File: config.mk
export PLATFORM = ihp-sg13g2
export DESIGN_NAME = sar_search
export DESIGN_NICKNAME = d
export VERILOG_FILES = /design/src/rtl/sar_pkg.sv /design/src/rtl/sar_search.sv
export SDC_FILE = /design/constraint.sdc
export NUM_CORES = 1
export LEC_CHECK = 0
export BUFFER_PORTS_ARGS = -buffer_cell sg13g2_buf_4
export CORE_AREA = 20 20 83 86
export CTS_CLUSTER_DIAMETER = 100
export DETAILED_ROUTE_END_ITERATION = 6
export DIE_AREA = 0 0 103 106
export PLACE_DENSITY_LB_ADDON = 0.3
export SLEW_MARGIN = 10
export SYNTH_ARGS = -nofsm -noshare
export SYNTH_HDL_FRONTEND = slang
export SYNTH_SLANG_ARGS = --single-unit
File: constraint.sdc
create_clock -name clk -period 1.23 [get_ports clk]
set_input_delay 0.1845 -clock clk [delete_from_list [all_inputs] [get_ports clk]]
set_output_delay 0.1845 -clock clk [all_outputs]
set_load 0.02 [all_outputs]
File: src/rtl/sar_pkg.sv
// -----------------------------------------------------------------------------
// sar_pkg
// Shared definitions for the successive-approximation search controller:
//   - state_t        : controller state encoding (IDLE, SETTLE)
//   - CMP_GT/EQ/LT   : comparator reply codes as {cmp_gt, cmp_eq, cmp_lt}
//   - is_one_hot()   : true when a reply is exactly one legal code
// -----------------------------------------------------------------------------
package sar_pkg;

    typedef enum logic {
        S_IDLE   = 1'b0,
        S_SETTLE = 1'b1
    } state_t;

    localparam logic [2:0] CMP_GT = 3'b100;
    localparam logic [2:0] CMP_EQ = 3'b010;
    localparam logic [2:0] CMP_LT = 3'b001;

    // A comparator that reports none or several relations at once is broken
    // (or its inputs are not settled); the search cannot trust that reply.
    function automatic logic is_one_hot(input logic [2:0] reply);
        return (reply == CMP_GT) || (reply == CMP_EQ) || (reply == CMP_LT);
    endfunction

endpackage

File: src/rtl/sar_search.sv
// -----------------------------------------------------------------------------
// sar_search
// Successive-approximation search controller. Presents a trial value to an
// external magnitude comparator whose other operand is a hidden target, and
// rebuilds that target bit by bit from the gt/eq/lt replies, MSB first.
//
// Parameters
//   WIDTH    trial/result width (>= 2)
//   CMP_LAT  cycles each trial is held before the reply is sampled (>= 1)
//
// Ports
//   clk      in   rising-edge clock
//   rst_n    in   asynchronous active-low reset
//   start    in   begin a search (only looked at while idle)
//   cmp_gt   in   comparator: trial >  target
//   cmp_eq   in   comparator: trial == target
//   cmp_lt   in   comparator: trial <  target
//   trial    out  value driven into the comparator
//   busy     out  search in progress
//   done     out  one-cycle pulse, result valid
//   hit      out  search ended on an exact-equal reply
//   err      out  one-cycle pulse, illegal reply, search aborted
//   result   out  recovered value, held until the next done
// -----------------------------------------------------------------------------
module sar_search
    import sar_pkg::*;
#(
    parameter int WIDTH   = 4,
    parameter int CMP_LAT = 1
) (
    input  logic             clk,
    input  logic             rst_n,
    input  logic             start,
    input  logic             cmp_gt,
    input  logic             cmp_eq,
    input  logic             cmp_lt,
    output logic [WIDTH-1:0] trial,
    output logic             busy,
    output logic             done,
    output logic             hit,
    output logic             err,
    output logic [WIDTH-1:0] result
);

    localparam int K_W   = $clog2(WIDTH);
    localparam int CNT_W = (CMP_LAT > 1) ? $clog2(CMP_LAT) : 1;

    localparam logic [K_W-1:0]   K_TOP     = K_W'(WIDTH - 1);
    localparam logic [CNT_W-1:0] CNT_LOAD  = CNT_W'(CMP_LAT - 1);
    localparam logic [WIDTH-1:0] TRIAL_TOP = {1'b1, {(WIDTH-1){1'b0}}};

    state_t           r_state,  w_state_nxt;
    logic [WIDTH-1:0] r_trial,  w_trial_nxt;
    logic [K_W-1:0]   r_k,      w_k_nxt;
    logic [CNT_W-1:0] r_cnt,    w_cnt_nxt;
    logic             r_busy,   w_busy_nxt;
    logic             r_done,   w_done_nxt;
    logic             r_hit,    w_hit_nxt;
    logic             r_err,    w_err_nxt;
    logic [WIDTH-1:0] r_result, w_result_nxt;

    logic [2:0]       w_reply;
    logic [WIDTH-1:0] w_corrected;

    assign w_reply = {cmp_gt, cmp_eq, cmp_lt};

    always_comb begin
        // NOTE: every signal written here gets a default first, so no path
        // through the case leaves it unassigned and no latch is inferred.
        w_state_nxt  = r_state;
        w_trial_nxt  = r_trial;
        w_k_nxt      = r_k;
        w_cnt_nxt    = r_cnt;
        w_busy_nxt   = r_busy;
        w_done_nxt   = 1'b0;
        w_err_nxt    = 1'b0;
        w_hit_nxt    = r_hit;
        w_result_nxt = r_result;

        // Trial with the bit under test resolved: a "too big" reply means the
        // target has a 0 in this position, otherwise the 1 stays.
        w_corrected = r_trial;
        if (w_reply == CMP_GT) begin
            w_corrected[r_k] = 1'b0;
        end

        case (r_state)
            S_IDLE: begin
                if (start) begin
                    w_trial_nxt = TRIAL_TOP;
                    w_k_nxt     = K_TOP;
                    w_cnt_nxt   = CNT_LOAD;
                    w_busy_nxt  = 1'b1;
                    w_state_nxt = S_SETTLE;
                end
            end

            S_SETTLE: begin
                if (r_cnt != '0) begin
                    // Comparator still settling on the current trial.
                    w_cnt_nxt = r_cnt - 1'b1;
                end else if (!is_one_hot(w_reply)) begin
                    w_err_nxt   = 1'b1;
                    w_busy_nxt  = 1'b0;
                    w_state_nxt = S_IDLE;
                end else if (w_reply == CMP_EQ) begin
                    // Exact match ends the search early; lower bits are moot.
                    w_result_nxt = r_trial;
                    w_hit_nxt    = 1'b1;
                    w_done_nxt   = 1'b1;
                    w_busy_nxt   = 1'b0;
                    w_state_nxt  = S_IDLE;
                end else if (r_k == '0) begin
                    w_trial_nxt  = w_corrected;
                    w_result_nxt = w_corrected;
                    w_hit_nxt    = 1'b0;
                    w_done_nxt   = 1'b1;
                    w_busy_nxt   = 1'b0;
                    w_state_nxt  = S_IDLE;
                end else begin
                    w_trial_nxt              = w_corrected;
                    w_trial_nxt[r_k - 1'b1]  = 1'b1;
                    w_k_nxt                  = r_k - 1'b1;
                    w_cnt_nxt                = CNT_LOAD;
                end
            end

            default: begin
                w_state_nxt = S_IDLE;
            end
        endcase
    end

    always_ff @(posedge clk or negedge rst_n) begin
        if (!rst_n) begin
            r_state  <= S_IDLE;
            r_trial  <= '0;
            r_k      <= '0;
            r_cnt    <= '0;
            r_busy   <= 1'b0;
            r_done   <= 1'b0;
            r_hit    <= 1'b0;
            r_err    <= 1'b0;
            r_result <= '0;
        end else begin
            // NOTE: non-blocking assignments so every register updates from the
            // same pre-edge values, regardless of statement order.
            r_state  <= w_state_nxt;
            r_trial  <= w_trial_nxt;
            r_k      <= w_k_nxt;
            r_cnt    <= w_cnt_nxt;
            r_busy   <= w_busy_nxt;
            r_done   <= w_done_nxt;
            r_hit    <= w_hit_nxt;
            r_err    <= w_err_nxt;
            r_result <= w_result_nxt;
        end
    end

    assign trial  = r_trial;
    assign busy   = r_busy;
    assign done   = r_done;
    assign hit    = r_hit;
    assign err    = r_err;
    assign result = r_result;

endmodule
### After elaboration in Yosys (flattened, before gate mapping)

Index checks and enable logic that the tools add are counted.
W data, S select, Z words.

* add/subtract/negate cells: 2
* magnitude comparators: 4
* equality and inequality tests: 9
* muxes and demuxes: 43
* bitwise operators: 5
* reductions and logical operators: 10

Operator list (count)
* $mux W4: 8
* $mux W1: 23
* $mux W2: 5
* $ne A2 B2 Y1 const B: 4
* $pmux W4 S2: 1
* $reduce_and A4 Y1: 2
* $lt A2 B3 Y1 const B: 2
* $pmux W1 S2: 3
* $reduce_and A5 Y1: 1
* $and A4 B4 Y4: 1
* $demux W1 S2: 2
* $ge A2 B1 Y1 const B: 2
* $ne A4 B3 Y1 const B: 1
* $not A4 Y4: 1
* $or A4 B4 Y4: 1
* $pmux W2 S2: 1
* $eq A3 B1 Y1 const B: 1
* $eq A3 B2 Y1 const B: 1
* $eq A3 B3 Y1 const B: 1
* $reduce_and A3 Y1: 1
* $logic_and A1 B1 Y1: 2
* $logic_not A2 Y1: 1
* $logic_or A1 B1 Y1: 2
* $ne A2 B1 Y1 const B: 1
* other kinds (4): 5

* bits in registers: 16
* output and inout bits: 12

### Logic depth before layout (Yosys ltp)

Gate-level depths: netlist of run 1.

* depth in word-level cells: 13
* depth in mapped cells: 5

### Least setup slack after synthesis of run 1

OpenSTA, ideal clock, no wires.

* path type: register to register
* start: register r_k[0]
* end: register r_result[0], in the netlist result[0]
* setup time: 0.122 ns
* arrival: 0.759 ns
* data required time: 1.108 ns
* setup slack: 0.349 ns
* stages on the path, launching flop included: 6
* path buffers: 1
* cells stage by stage: dfrbpq_1 > nor2_2 > nand4_1 > o21ai_1 > buf_4 > mux2_1

* cells in the longest elaborated chain, start to end: 9
* elaborated cells on any way between the ends: 13
* those cells by class: order compare: 2; mux: 5; bitwise: 2; reduce/logical: 4

RTL lines
* from (decl): line sar_search.sv:54 `logic [K_W-1:0] r_k, w_k_nxt;`
* from (signal assigned): line sar_search.sv:150 `r_k <= w_k_nxt;`
* $lt A2 B3 Y1 (not written as such) or $ge A2 B1 Y1 (tied branches): line sar_search.sv:84 `w_corrected[r_k] = 1'b0;`
* $logic_and A1 B1 Y1 (not written as such): line sar_search.sv:84
* $mux W1 (not written as such): line sar_search.sv:84
* $demux W1 S2: line sar_search.sv:84
* $not A4 Y4 (no source line)
* $and A4 B4 Y4 (no source line)
* $mux W4: line sar_search.sv:83 `if (w_reply == CMP_GT) begin`
* $mux W4: line sar_search.sv:113 `end else if (r_k == '0) begin`
* $mux W4: line sar_search.sv:106 `end else if (w_reply == CMP_EQ) begin`
* to (signal assigned): line sar_search.sv:156 `r_result <= w_result_nxt;`
* to (decl): line sar_search.sv:60 `logic [WIDTH-1:0] r_result, w_result_nxt;`

Several ways; a longest one is shown, not always the timed one. The select of a mux whose other input is x is not followed.
A chain may end at the register's enable or synchronous reset.

### Final worst setup path of run 1

* start: register r_k[1]
* end: register r_result[3], in the netlist result[3]

Same word-level chain as after synthesis.

==> results of run 1 <==
logic make-up after synthesis:
logic type | share of synthesized area (%)
compound gates | 11.5
xor+xnor | 1.08
buf+inv | 6.07
flops | 54.7
mux | 8.10
simple gates | 18.6
metal layers:
| layer | global-route usage, % | up-vias | part of all wire [%] |
|---|---|---|---|
| Metal1 | - | 322 | - |
| Metal2 | 8.92 | 269 | 54 |
| Metal3 | 5.23 | 4 | 46 |
| Metal4 | 0 | 0 | 0.68 |
| Metal5 | 0 | - | 0 |
Yosys cell counts, drive strengths merged:
| cell | instances | area [sq um] |
|---|---|---|
| a22oi | 3 | 32.5 |
| nand3 | 3 | 27.2 |
| a21oi | 5 | 45.4 |
| nand2 | 3 | 21.8 |
| dfrbpq | 15 | 735 |
| nor4 | 1 | 10.9 |
| xor2 | 1 | 14.5 |
| a21o | 1 | 12.7 |
| nor3 | 4 | 36.3 |
| o21ai | 7 | 63.5 |
| mux2 | 6 | 109 |
| and3 | 1 | 12.7 |
| or2 | 1 | 9.07 |
| buf | 2 | 38.1 |
| and2 | 2 | 18.1 |
| inv | 8 | 43.5 |
| nor2 | 5 | 39.9 |
| nor2b | 5 | 52.6 |
| nand4 | 2 | 21.8 |
cells in the final DEF, fill, tap and decap left out, types with 2 or more instances in the layout:
master	synthesis	final
sg13g2_buf_4	1	17
sg13g2_dfrbpq_1	15	15
sg13g2_inv_1	8	9
sg13g2_o21ai_1	7	7
sg13g2_mux2_1	6	6
sg13g2_a21oi_1	5	5
sg13g2_buf_2	0	5
sg13g2_nor2_1	4	4
sg13g2_nor3_1	4	4
sg13g2_buf_1	0	4
sg13g2_nor2b_1	3	3
sg13g2_nand2_1	3	3
sg13g2_nand3_1	3	3
sg13g2_a22oi_1	3	3
sg13g2_nor2b_2	2	2
sg13g2_nand4_1	2	2
sg13g2_and2_1	2	2
sequential cells by signal (all words and copies together), names as in the netlist:
signal	count
busy	1
done	1
err	1
hit	1
r_k	2
r_state	1
result	4
trial	4
stage by stage:
step                utilization (%)  instances  total power (W)  area (sq um)
global route                   43.3        100          0.00125          1630
floorplan                         -         75         0.000899          1340
finish                         43.3        100          0.00120          1630
detailed placement             41.9         94          0.00101          1580
CTS                            43.3        100          0.00121          1630
global placement               41.9         94          0.00101          1580
power by group through the flow:
| stage | Sequential, W | Combinational, W | Clock [W] |
|---|---|---|---|
| after floorplan | 0.000815 | 0.0000836 | 0 |
| after global placement | 0.000781 | 0.000231 | 0 |
| after detailed placement | 0.000783 | 0.000232 | 0 |
| after CTS | 0.000776 | 0.000234 | 0.000198 |
| after global routing | 0.000781 | 0.000252 | 0.000217 |
| final | 0.000774 | 0.000229 | 0.000193 |
final cells by class:
cell class | count | share of cell area [%]
Clock buffer | 5 | 2.78
Clock inverter | 1 | 0.333
Inverter | 8 | 2.67
Multi-Input combinational cell | 50 | 32.3
Sequential cell | 15 | 45.0
Timing Repair Buffer | 21 | 16.9
worst max-delay path: stages, from the launching register on:
cell and delay (ns):
sg13g2_dfrbpq_1 0.23, sg13g2_nor2_2 0.14, sg13g2_nand4_1 0.14, sg13g2_o21ai_1 0.06, sg13g2_buf_1 0.16, sg13g2_mux2_1 0.19
worst max path at each step:
stage | start | endpoint | slack [ns]
finish | r_k[1] | result[3] | 0.18
global route | r_k[1] | result[3] | 0.06
CTS | r_k[1] | result[3] | 0.18
detailed placement | r_k[1] | result[0] | 0.19
global placement | r_k[1] | result[2] | 0.21
floorplan | r_k[0] | result[0] | 0.35
==> results.sh, run 1 <==
export IMPL_dr_wl_metal3_um=1070
export IMPL_tightestPinTransition_ns=0.215
export IMPL_die_area_sq_um=10900
export IMPL_cell_at_the_root_of_the_clock_tree="sg13g2_buf_2"
export IMPL_nature_of_the_critical_path_startpoint="flop"
export IMPL_detailroute_wirelength_metal4_um=16
export IMPL_globalRouteTotalUtil_pct=3.40
export IMPL_cellPowerDensity_nw_per_um2=732
export IMPL_crit_path_max_fanout=6
export IMPL_cp_data_arrival_time_ns=1.11
export IMPL_criticalPathCategory="flop to flop"
export IMPL_worst_r2r_path_depth=5
export IMPL_n_antenna_cell=0
export IMPL_die_height_um=106
export IMPL_timing_clock_skew_ns=0.00732
export IMPL_dp_final_hpwl_um=1830
export IMPL_ant_nets=0
export IMPL_power_report_internal_total_w=0.000941
export IMPL_netlist_instances=75
export IMPL_initial_utilization_pct=35.6
export IMPL_switching_share_pct=21.3
export IMPL_power_clock_fraction_pct=16.1
export IMPL_dp_slack_ns=0.193
export IMPL_run_status="complete, no violations"
export IMPL_clock_sinks=15
export IMPL_post_synth_instance_area_sq_um=1340
export IMPL_count_of_final_max_slew_check_failures=0
export IMPL_postCtsSetupBuffers=0
export IMPL_post_synth_num_cell_types=22
export IMPL_seq_power_share_pct=64.8
export IMPL_total_via_count_after_detailed_routing=595
export IMPL_cts_tree="built"
export IMPL_p_leak_nw=142
export IMPL_horizontal_die_dimension_um=103
export IMPL_cts_clk_slew_worst_paths_ns=0.05
export IMPL_maximum_ir_drop_on_the_vdd_rail_v=0.00257
export IMPL_synthesis_yosys_warnings=1
export IMPL_multi_input_area_sq_um=528
export IMPL_core_area_sq_um=3770
export IMPL_regArea_sq_um=735
export IMPL_timing_critical_path_required_ns=1.29
export IMPL_grt_start_max_net_pins=9
export IMPL_maxClockFrequency_ghz=0.953
export IMPL_cap_violations=0
export IMPL_relSlewSlack_pct=91.4
export IMPL_drive_above_1_share_pct=25.0
export IMPL_cts_repair_resized=0
export IMPL_gp_congestion=0.489
export IMPL_final_net_count=107
export IMPL_fin_hold_ws_ns=0.208
export IMPL_insertion_delay_ns=0.18
export IMPL_dr_pass1_iters=4
export IMPL_antenna_violations_before_repair=0
export IMPL_regToRegSetupSlack_ns=0.18
export IMPL_totalNegativeSetupSlack_ns=0
export IMPL_max_fanout_violation_count=0
export IMPL_grt_first_pass_wirelength_um=3910
export IMPL_post_route_drc_violation_count=0
export IMPL_wl_per_cell_um=23.4
export IMPL_hold_path_class="primary input to async pin"
export IMPL_boundaryPins=18
export IMPL_wl_metal2_um=1250
export IMPL_p_switching_w=0.000255
export IMPL_r2r_end="result[3]"
export IMPL_first_iter_violations=53
export IMPL_portion_of_the_post_synthesis_area_used_by_sequential_elements_pct=54.7
export IMPL_tritoncts_num_buffers=5
export IMPL_min_period_over_period_pct=85.3
export IMPL_cts_hold_buffers_added=0
export IMPL_htree_num_levels=2
export IMPL_final_fill_count=236
export IMPL_final_hold_violation_count=0
export IMPL_grt_pass1_vias=626
export IMPL_combinationalPowerShare_pct=19.1
export IMPL_fin_crit_ns=1.05
export IMPL_rsz0062_at_grt="no"
export IMPL_worstReg2RegStart="r_k[1]"
export IMPL_synth_nets=81
export IMPL_layout_stage_area_growth_over_the_synthesis_result_pct=21.5
export IMPL_grt_overflow_total=0
export IMPL_final_setup_worst_slack_ns=0.180
export IMPL_critPathCaptureType="flop"
export IMPL_clockBufferDepth=2
export IMPL_n_tap_cell=0
export IMPL_via_per_inst=5.95
export IMPL_postSynthRegisterBits=15
export IMPL_detail_route_wirelength_um=2340
export IMPL_final_setup_viol_count=0
export IMPL_post_synth_cell_area_avg_sq_um=17.9
export IMPL_rows=16
export IMPL_buffer_ports_inserted=17
No activity file was read; power rests on OpenSTA's default activity.
==> inputs of run 2 (changes only) <==
--- a/config.mk
+++ b/config.mk
@@ -5,6 +5,7 @@
 export SDC_FILE = /design/constraint.sdc
 export NUM_CORES = 1
 export LEC_CHECK = 0
+export ABC_AREA = 1
 export BUFFER_PORTS_ARGS = -buffer_cell sg13g2_buf_4
 export CORE_AREA = 20 20 83 86
 export CTS_CLUSTER_DIAMETER = 100
==> run 2 against run 1 <==
Compared with the run above: non-clock buffer count fell by 3; combinational power rose by 24%; first-iteration DRC count fell by 25%; critical endpoint is now r_k[0]; largest cell class unchanged.
==> results.sh, run 2 <==
export IMPL_worstReg2RegStart="r_k[0]"
export IMPL_crit_path_max_fanout=5
export IMPL_synthSimpleGateAreaFrac_pct=33.9
export IMPL_post_synth_instance_area_sq_um=1300
export IMPL_yosys_mux_area_fraction_pct=0
export IMPL_cp_data_arrival_time_ns=1.00
export IMPL_synthFlopType="sg13g2_dfrbpq_1"
export IMPL_hold_path_class="primary input to async pin"
export IMPL_boundaryPins=18
export IMPL_run_status="complete, no violations"
export IMPL_nature_of_the_critical_path_startpoint="flop"
export IMPL_rows=16
export IMPL_postSynthRegisterBits=15
export IMPL_dr_pass1_iters=4
export IMPL_timing_critical_path_required_ns=1.29
export IMPL_min_period_over_period_pct=75.8
export IMPL_postCtsSetupBuffers=0
export IMPL_buffer_ports_inserted=17
export IMPL_synthMostInstantiatedCell="sg13g2_nand2_1"
export IMPL_die_area_sq_um=10900
export IMPL_count_of_final_max_slew_check_failures=0
export IMPL_totalNegativeSetupSlack_ns=0
export IMPL_netlist_instances=85
export IMPL_cell_at_the_root_of_the_clock_tree="sg13g2_buf_2"
export IMPL_insertion_delay_ns=0.18
export IMPL_cts_clk_slew_worst_paths_ns=0.05
export IMPL_cap_violations=0
export IMPL_cts_hold_buffers_added=0
export IMPL_detail_route_wirelength_um=2380
export IMPL_post_synth_num_cell_types=16
export IMPL_wl_per_cell_um=21.8
export IMPL_synthesis_yosys_warnings=1
export IMPL_synth_top_cells_by_area="sg13g2_dfrbpq_1, sg13g2_nand2_1, sg13g2_nand3_1, sg13g2_inv_1, sg13g2_nand2_2"
export IMPL_endpoint="r_k[0]"
export IMPL_cellPowerDensity_nw_per_um2=815
export IMPL_horizontal_die_dimension_um=103
export IMPL_rsz0062_at_grt="no"
export IMPL_portion_of_the_post_synthesis_area_used_by_sequential_elements_pct=56.6
export IMPL_via_per_inst=5.39
export IMPL_final_cell_mix="sg13g2_nand2_1, sg13g2_buf_4, sg13g2_dfrbpq_1, sg13g2_inv_1, sg13g2_nand3_1"
export IMPL_layout_commonest_cell="sg13g2_nand2_1"
export IMPL_htree_num_levels=2
export IMPL_core_area_sq_um=3770
export IMPL_globalRouteTotalUtil_pct=3.63
export IMPL_tightestPinTransition_ns=0.281
export IMPL_clock_sinks=15
export IMPL_first_iter_violations=40
export IMPL_maximum_ir_drop_on_the_vdd_rail_v=0.0153
export IMPL_post_route_drc_violation_count=0
export IMPL_cts_repair_resized=0
export IMPL_clockBufferDepth=2
export IMPL_grt_start_max_net_pins=9
export IMPL_die_height_um=106
export IMPL_r2r_end="r_k[0]"
export IMPL_synth_largest_type_area_fraction_pct=56.6
export IMPL_dp_final_hpwl_um=1860
export IMPL_synthDominantAreaCellType="sg13g2_dfrbpq_1"
export IMPL_cp_startpoint="r_k[0]"
export IMPL_p_leak_nw=144
export IMPL_max_fanout_violation_count=0
export IMPL_drive_above_1_share_pct=26.6
export IMPL_final_hold_violation_count=0
export IMPL_synth_nets=91
export IMPL_total_via_count_after_detailed_routing=587
export IMPL_cts_tree="built"
export IMPL_largest_family_of_logic_cells_by_synthesized_area="simple AND/OR/NAND/NOR gates"
export IMPL_worst_r2r_path_depth=6
export IMPL_final_setup_viol_count=0
export IMPL_antenna_violations_before_repair=0
export IMPL_relSlewSlack_pct=88.8
export IMPL_layoutNonFillerInstCount=109
export IMPL_initial_utilization_pct=34.4
export IMPL_layout_stage_area_growth_over_the_synthesis_result_pct=23.5
export IMPL_critPathCaptureType="flop"
export IMPL_synth_compound_area_share_pct=5.17
export IMPL_gp_congestion=0.478
export IMPL_n_antenna_cell=0
export IMPL_maxClockFrequency_ghz=1.07
export IMPL_regToRegSetupSlack_ns=0.30
export IMPL_timing_clock_skew_ns=0.00586
export IMPL_n_tap_cell=0
export IMPL_criticalPathCategory="flop to flop"
export IMPL_place_detailed_instances=103
export IMPL_ant_nets=0
export IMPL_tritoncts_num_buffers=5
export IMPL_fin_crit_ns=0.933
export IMPL_grt_first_pass_wirelength_um=3990
export IMPL_grt_pass1_vias=668
export IMPL_synth_cells_most_frequent="sg13g2_nand2_1, sg13g2_dfrbpq_1, sg13g2_inv_1"
export IMPL_yosys_area_share_xor_xnor_pct=0
export IMPL_post_synth_cell_area_avg_sq_um=15.3
export IMPL_grt_overflow_total=0
export IMPL_final_net_count=116
-- run 2: cells by family (layout without fill, tap and decap cells) --
family                 after synthesis  count (layout)
buffers and inverters               10              34
and+or+nand+nor                     53              53
AOI/OAI and AO/OA                    7               7
DFF                                 15              15
-- run 2: per-stage QoR --
step	total power [W]	area (sq um)	worst slack, ns	hold WS (ns)	utilization [%]
floorplan	0.000983	1300	0.400	0.282	-
global route	0.00138	1600	0.216	0.190	42.5
global placement	0.00112	1550	0.192	0.284	41.2
detailed placement	0.00113	1550	0.159	0.283	41.2
finish	0.00131	1600	0.297	0.212	42.5
CTS	0.00132	1600	0.304	0.206	42.5
-- run 2: per-layer routing --
| metal | track usage [%] | vias to the layer above | routed length (um) |
|---|---|---|---|
| Metal5 | 0 | - | 0 |
| Metal4 | 0 | 0 | 35 |
| Metal3 | 5.96 | 11 | 1030 |
| Metal2 | 9.01 | 249 | 1320 |
| Metal1 | - | 327 | - |
-- run 2: how the worst min path moves through the flow --
stage                     start        to  slack (ns)  cells past startpoint
after detailed placement   busy      busy        0.28                      2
final                     rst_n  trial[2]        0.21                      1
after global placement      hit       hit        0.28                      2
after floorplan           rst_n      busy        0.28                      0
after global routing      rst_n  trial[2]        0.19                      1
after CTS                 rst_n  trial[2]        0.21                      1
-- run 2: layout make-up --
type	count	area (sq um)
Clock buffer	5	45.4
Clock inverter	1	5.44
Fill cell	241	2170
Inverter	10	56.2
Multi-Input combinational cell	60	508
Sequential cell	15	735
Timing Repair Buffer	18	254
-- run 2: report_power, final --
part | total (W) | internal (W) | switching (W)
Sequential | 0.000831 | 0.000786 | 0.0000454
Combinational | 0.000283 | 0.000131 | 0.000152
Clock | 0.000193 | 0.0000827 | 0.000110
Total | 0.00131 | 0.000999 | 0.000308
-- run 2: critical path, cell delays in order, from the launching register on --
cell and delay (ns):
sg13g2_dfrbpq_1 0.23, sg13g2_inv_1 0.06, sg13g2_nand2_1 0.09, sg13g2_nand4_1 0.26
sg13g2_nand2_2 0.08, sg13g2_nand2_1 0.06, sg13g2_nand2_1 0.04
==> inputs of run 3 (changes only) <==
--- a/config.mk
+++ b/config.mk
@@ -5,7 +5,7 @@
 export SDC_FILE = /design/constraint.sdc
 export NUM_CORES = 1
 export LEC_CHECK = 0
-export ABC_AREA = 1
+export ABC_AREA = 0
 export BUFFER_PORTS_ARGS = -buffer_cell sg13g2_buf_4
 export CORE_AREA = 20 20 83 86
 export CTS_CLUSTER_DIAMETER = 100
==> constraint.sdc (replaced) <==
create_clock -name clk -period 0.8 [get_ports clk]
set_input_delay 0.12 -clock clk [delete_from_list [all_inputs] [get_ports clk]]
set_output_delay 0.12 -clock clk [all_outputs]
set_load 0.02 [all_outputs]
==> run 3 against run 2 <==
Compared with the run above: the run now ends with negative setup slack unresolved; utilization is 8.4 points higher; worst setup slack got worse by 0.43 ns; clock-buffer cell count grew 2; cell area increased by 20%; flip-flop and latch count is the same; critical endpoint is now result[0]; highest routed layer unchanged.
==> results.sh, run 3 (synthesized netlist as in run 1, its figures left out) <==
export IMPL_dr_pass1_iters=4
export IMPL_worstReg2RegStart="r_k[1]"
export IMPL_n_antenna_cell=0
export IMPL_grt_first_pass_wirelength_um=4380
export IMPL_drive_above_1_share_pct=33.9
export IMPL_maximum_ir_drop_on_the_vdd_rail_v=0.0149
export IMPL_timing_critical_path_required_ns=0.86
export IMPL_worst_r2r_path_depth=6
export IMPL_die_area_sq_um=10900
export IMPL_critical_path_max_stage_delay_ns=0.19
export IMPL_max_fanout_violation_count=0
export IMPL_clockBufferDepth=2
export IMPL_antenna_violations_before_repair=0
export IMPL_die_height_um=106
export IMPL_regToRegSetupSlack_ns=-0.13
export IMPL_hold_path_class="primary input to async pin"
export IMPL_final_setup_worst_slack_ns=-0.133
export IMPL_boundaryPins=18
export IMPL_relSlewSlack_pct=93.5
export IMPL_globalRouteTotalUtil_pct=3.76
export IMPL_cts_tree="built"
export IMPL_p_leak_nw=126
export IMPL_grt_overflow_total=0
export IMPL_min_period_over_period_pct=117
export IMPL_final_cell_mix="sg13g2_buf_1, sg13g2_buf_4, sg13g2_dfrbpq_1, sg13g2_buf_2"
export IMPL_gp_congestion=0.490
export IMPL_cap_violations=0
export IMPL_fin_crit_ns=0.933
export IMPL_horizontal_die_dimension_um=103
export IMPL_run_status="finished, violations left"
export IMPL_layout_commonest_cell="sg13g2_buf_1"
export IMPL_insertion_delay_ns=0.18
export IMPL_count_of_final_max_slew_check_failures=0
export IMPL_final_hold_violation_count=0
export IMPL_timing_clock_skew_ns=0.0100
export IMPL_buffer_ports_inserted=17
export IMPL_cts_clk_slew_worst_paths_ns=0.06
export IMPL_crit_path_max_fanout=6
export IMPL_via_per_inst=5.43
export IMPL_finalPower_w=0.00194
export IMPL_cp_slowest_cell="sg13g2_dfrbpq_2"
export IMPL_rows=16
export IMPL_layoutNonFillerInstCount=127
export IMPL_critPathCaptureType="flop"
export IMPL_rsz0062_at_grt="yes"
export IMPL_dp_slack_ns=-0.215
export IMPL_critical_path_cell_chain="nor2_2, buf_1, nand4_1, o21ai_1, buf_2, mux2_1"
export IMPL_violations="negative setup slack"
export IMPL_final_net_count=132
export IMPL_maxClockFrequency_ghz=1.07
export IMPL_wl_per_cell_um=21.2
export IMPL_final_setup_viol_count=9
export IMPL_r2r_end="result[0]"
export IMPL_place_detailed_instances=116
export IMPL_initial_utilization_pct=35.6
export IMPL_htree_num_levels=2
export IMPL_clock_sinks=15
export IMPL_core_area_sq_um=3770
export IMPL_dp_final_hpwl_um=1990
export IMPL_grt_start_max_net_pins=9
export IMPL_cell_at_the_root_of_the_clock_tree="sg13g2_buf_2"
export IMPL_n_tap_cell=0
export IMPL_final_util_pct=50.9
export IMPL_tritoncts_num_buffers=5
export IMPL_tightestPinTransition_ns=0.164
export IMPL_detail_route_wirelength_um=2690
export IMPL_nature_of_the_critical_path_startpoint="flop"
export IMPL_first_iter_violations=46
export IMPL_post_route_drc_violation_count=0
export IMPL_grt_pass1_vias=714
export IMPL_criticalPathCategory="flop to flop"
export IMPL_cp_data_arrival_time_ns=0.99
export IMPL_ant_nets=0
export IMPL_fin_hold_ws_ns=0.157
export IMPL_total_via_count_after_detailed_routing=690
export IMPL_layout_stage_area_growth_over_the_synthesis_result_pct=42.8
export IMPL_cellPowerDensity_nw_per_um2=1010
## run 3: cell count changes in the layout (fill, tap and decap cells not counted), sizes merged, moves of 2 or more
cell and delta:
a21oi +2, inv -2, a22oi +3, nand2 -29, nor3 +2, nand2b -4
mux2 +6, buf +30, o21ai +4, nor2b +4, and2 +2, nand3 -5
## run 3: where the power goes
group	total [W]	switching (W)	internal (W)
combinational	0.000427	0.000205	0.000222
sequential	0.00119	0.0000412	0.00115
clock	0.000327	0.000172	0.000155
total	0.00194	0.000418	0.00152
## run 3: repair_timing
action,in CTS,in global routing
hold endpoints to repair,0,0
pin swaps,4,5
gates resized for setup,8,5
setup buffers,3,2
hold buffers,0,0
setup endpoints to repair,11,14
## run 3: area by class of cell
class	count	area, sq um
clock buffer	7	59.9
fill	230	1850
timing repair buffer	46	495
inverter	8	47.2
multi-input combinational	50	572
clock inverter	1	5.44
sequential	15	740
## run 3: how the worst max path moves through the flow
stage	start	to	slack, ns	depth (start not counted)
after CTS	r_k[0]	result[0]	-0.13	6
after global routing	r_k[1]	result[3]	-0.18	6
after detailed placement	cmp_lt	result[3]	-0.21	5
after global placement	cmp_lt	result[2]	-0.18	5
after floorplan	r_k[0]	result[0]	-0.05	5
final	r_k[1]	result[0]	-0.13	6
## run 3: metrics by stage
step / TNS (ns) / cell area [sq um]
3_5_place_dp: -1.45 / 1750
4_1_cts: -0.750 / 1910
6_report: -0.772 / 1920
5_1_grt: -1.34 / 1920
2_1_floorplan: -0.267 / 1350
3_3_place_gp: -1.28 / 1750
## run 3: worst max-delay path: cells and delay by family, from the launching register on
kind / cells / cell delay, ns
buffers and inverters: 2 / 0.21
and+or+nand+nor: 2 / 0.18
DFF: 1 / 0.19
muxes: 1 / 0.17
AOI/OAI and AO/OA: 1 / 0.06
## run 3: routing by layer
metal   up-vias  wire (um)  share of wire [%]  GRT usage [%]
Metal3       18       1120                 42           5.30
Metal5        -          0                  0              0
Metal1      375          -                  -              -
Metal4        0         69                2.6              0
Metal2      297       1500                 56           10.5
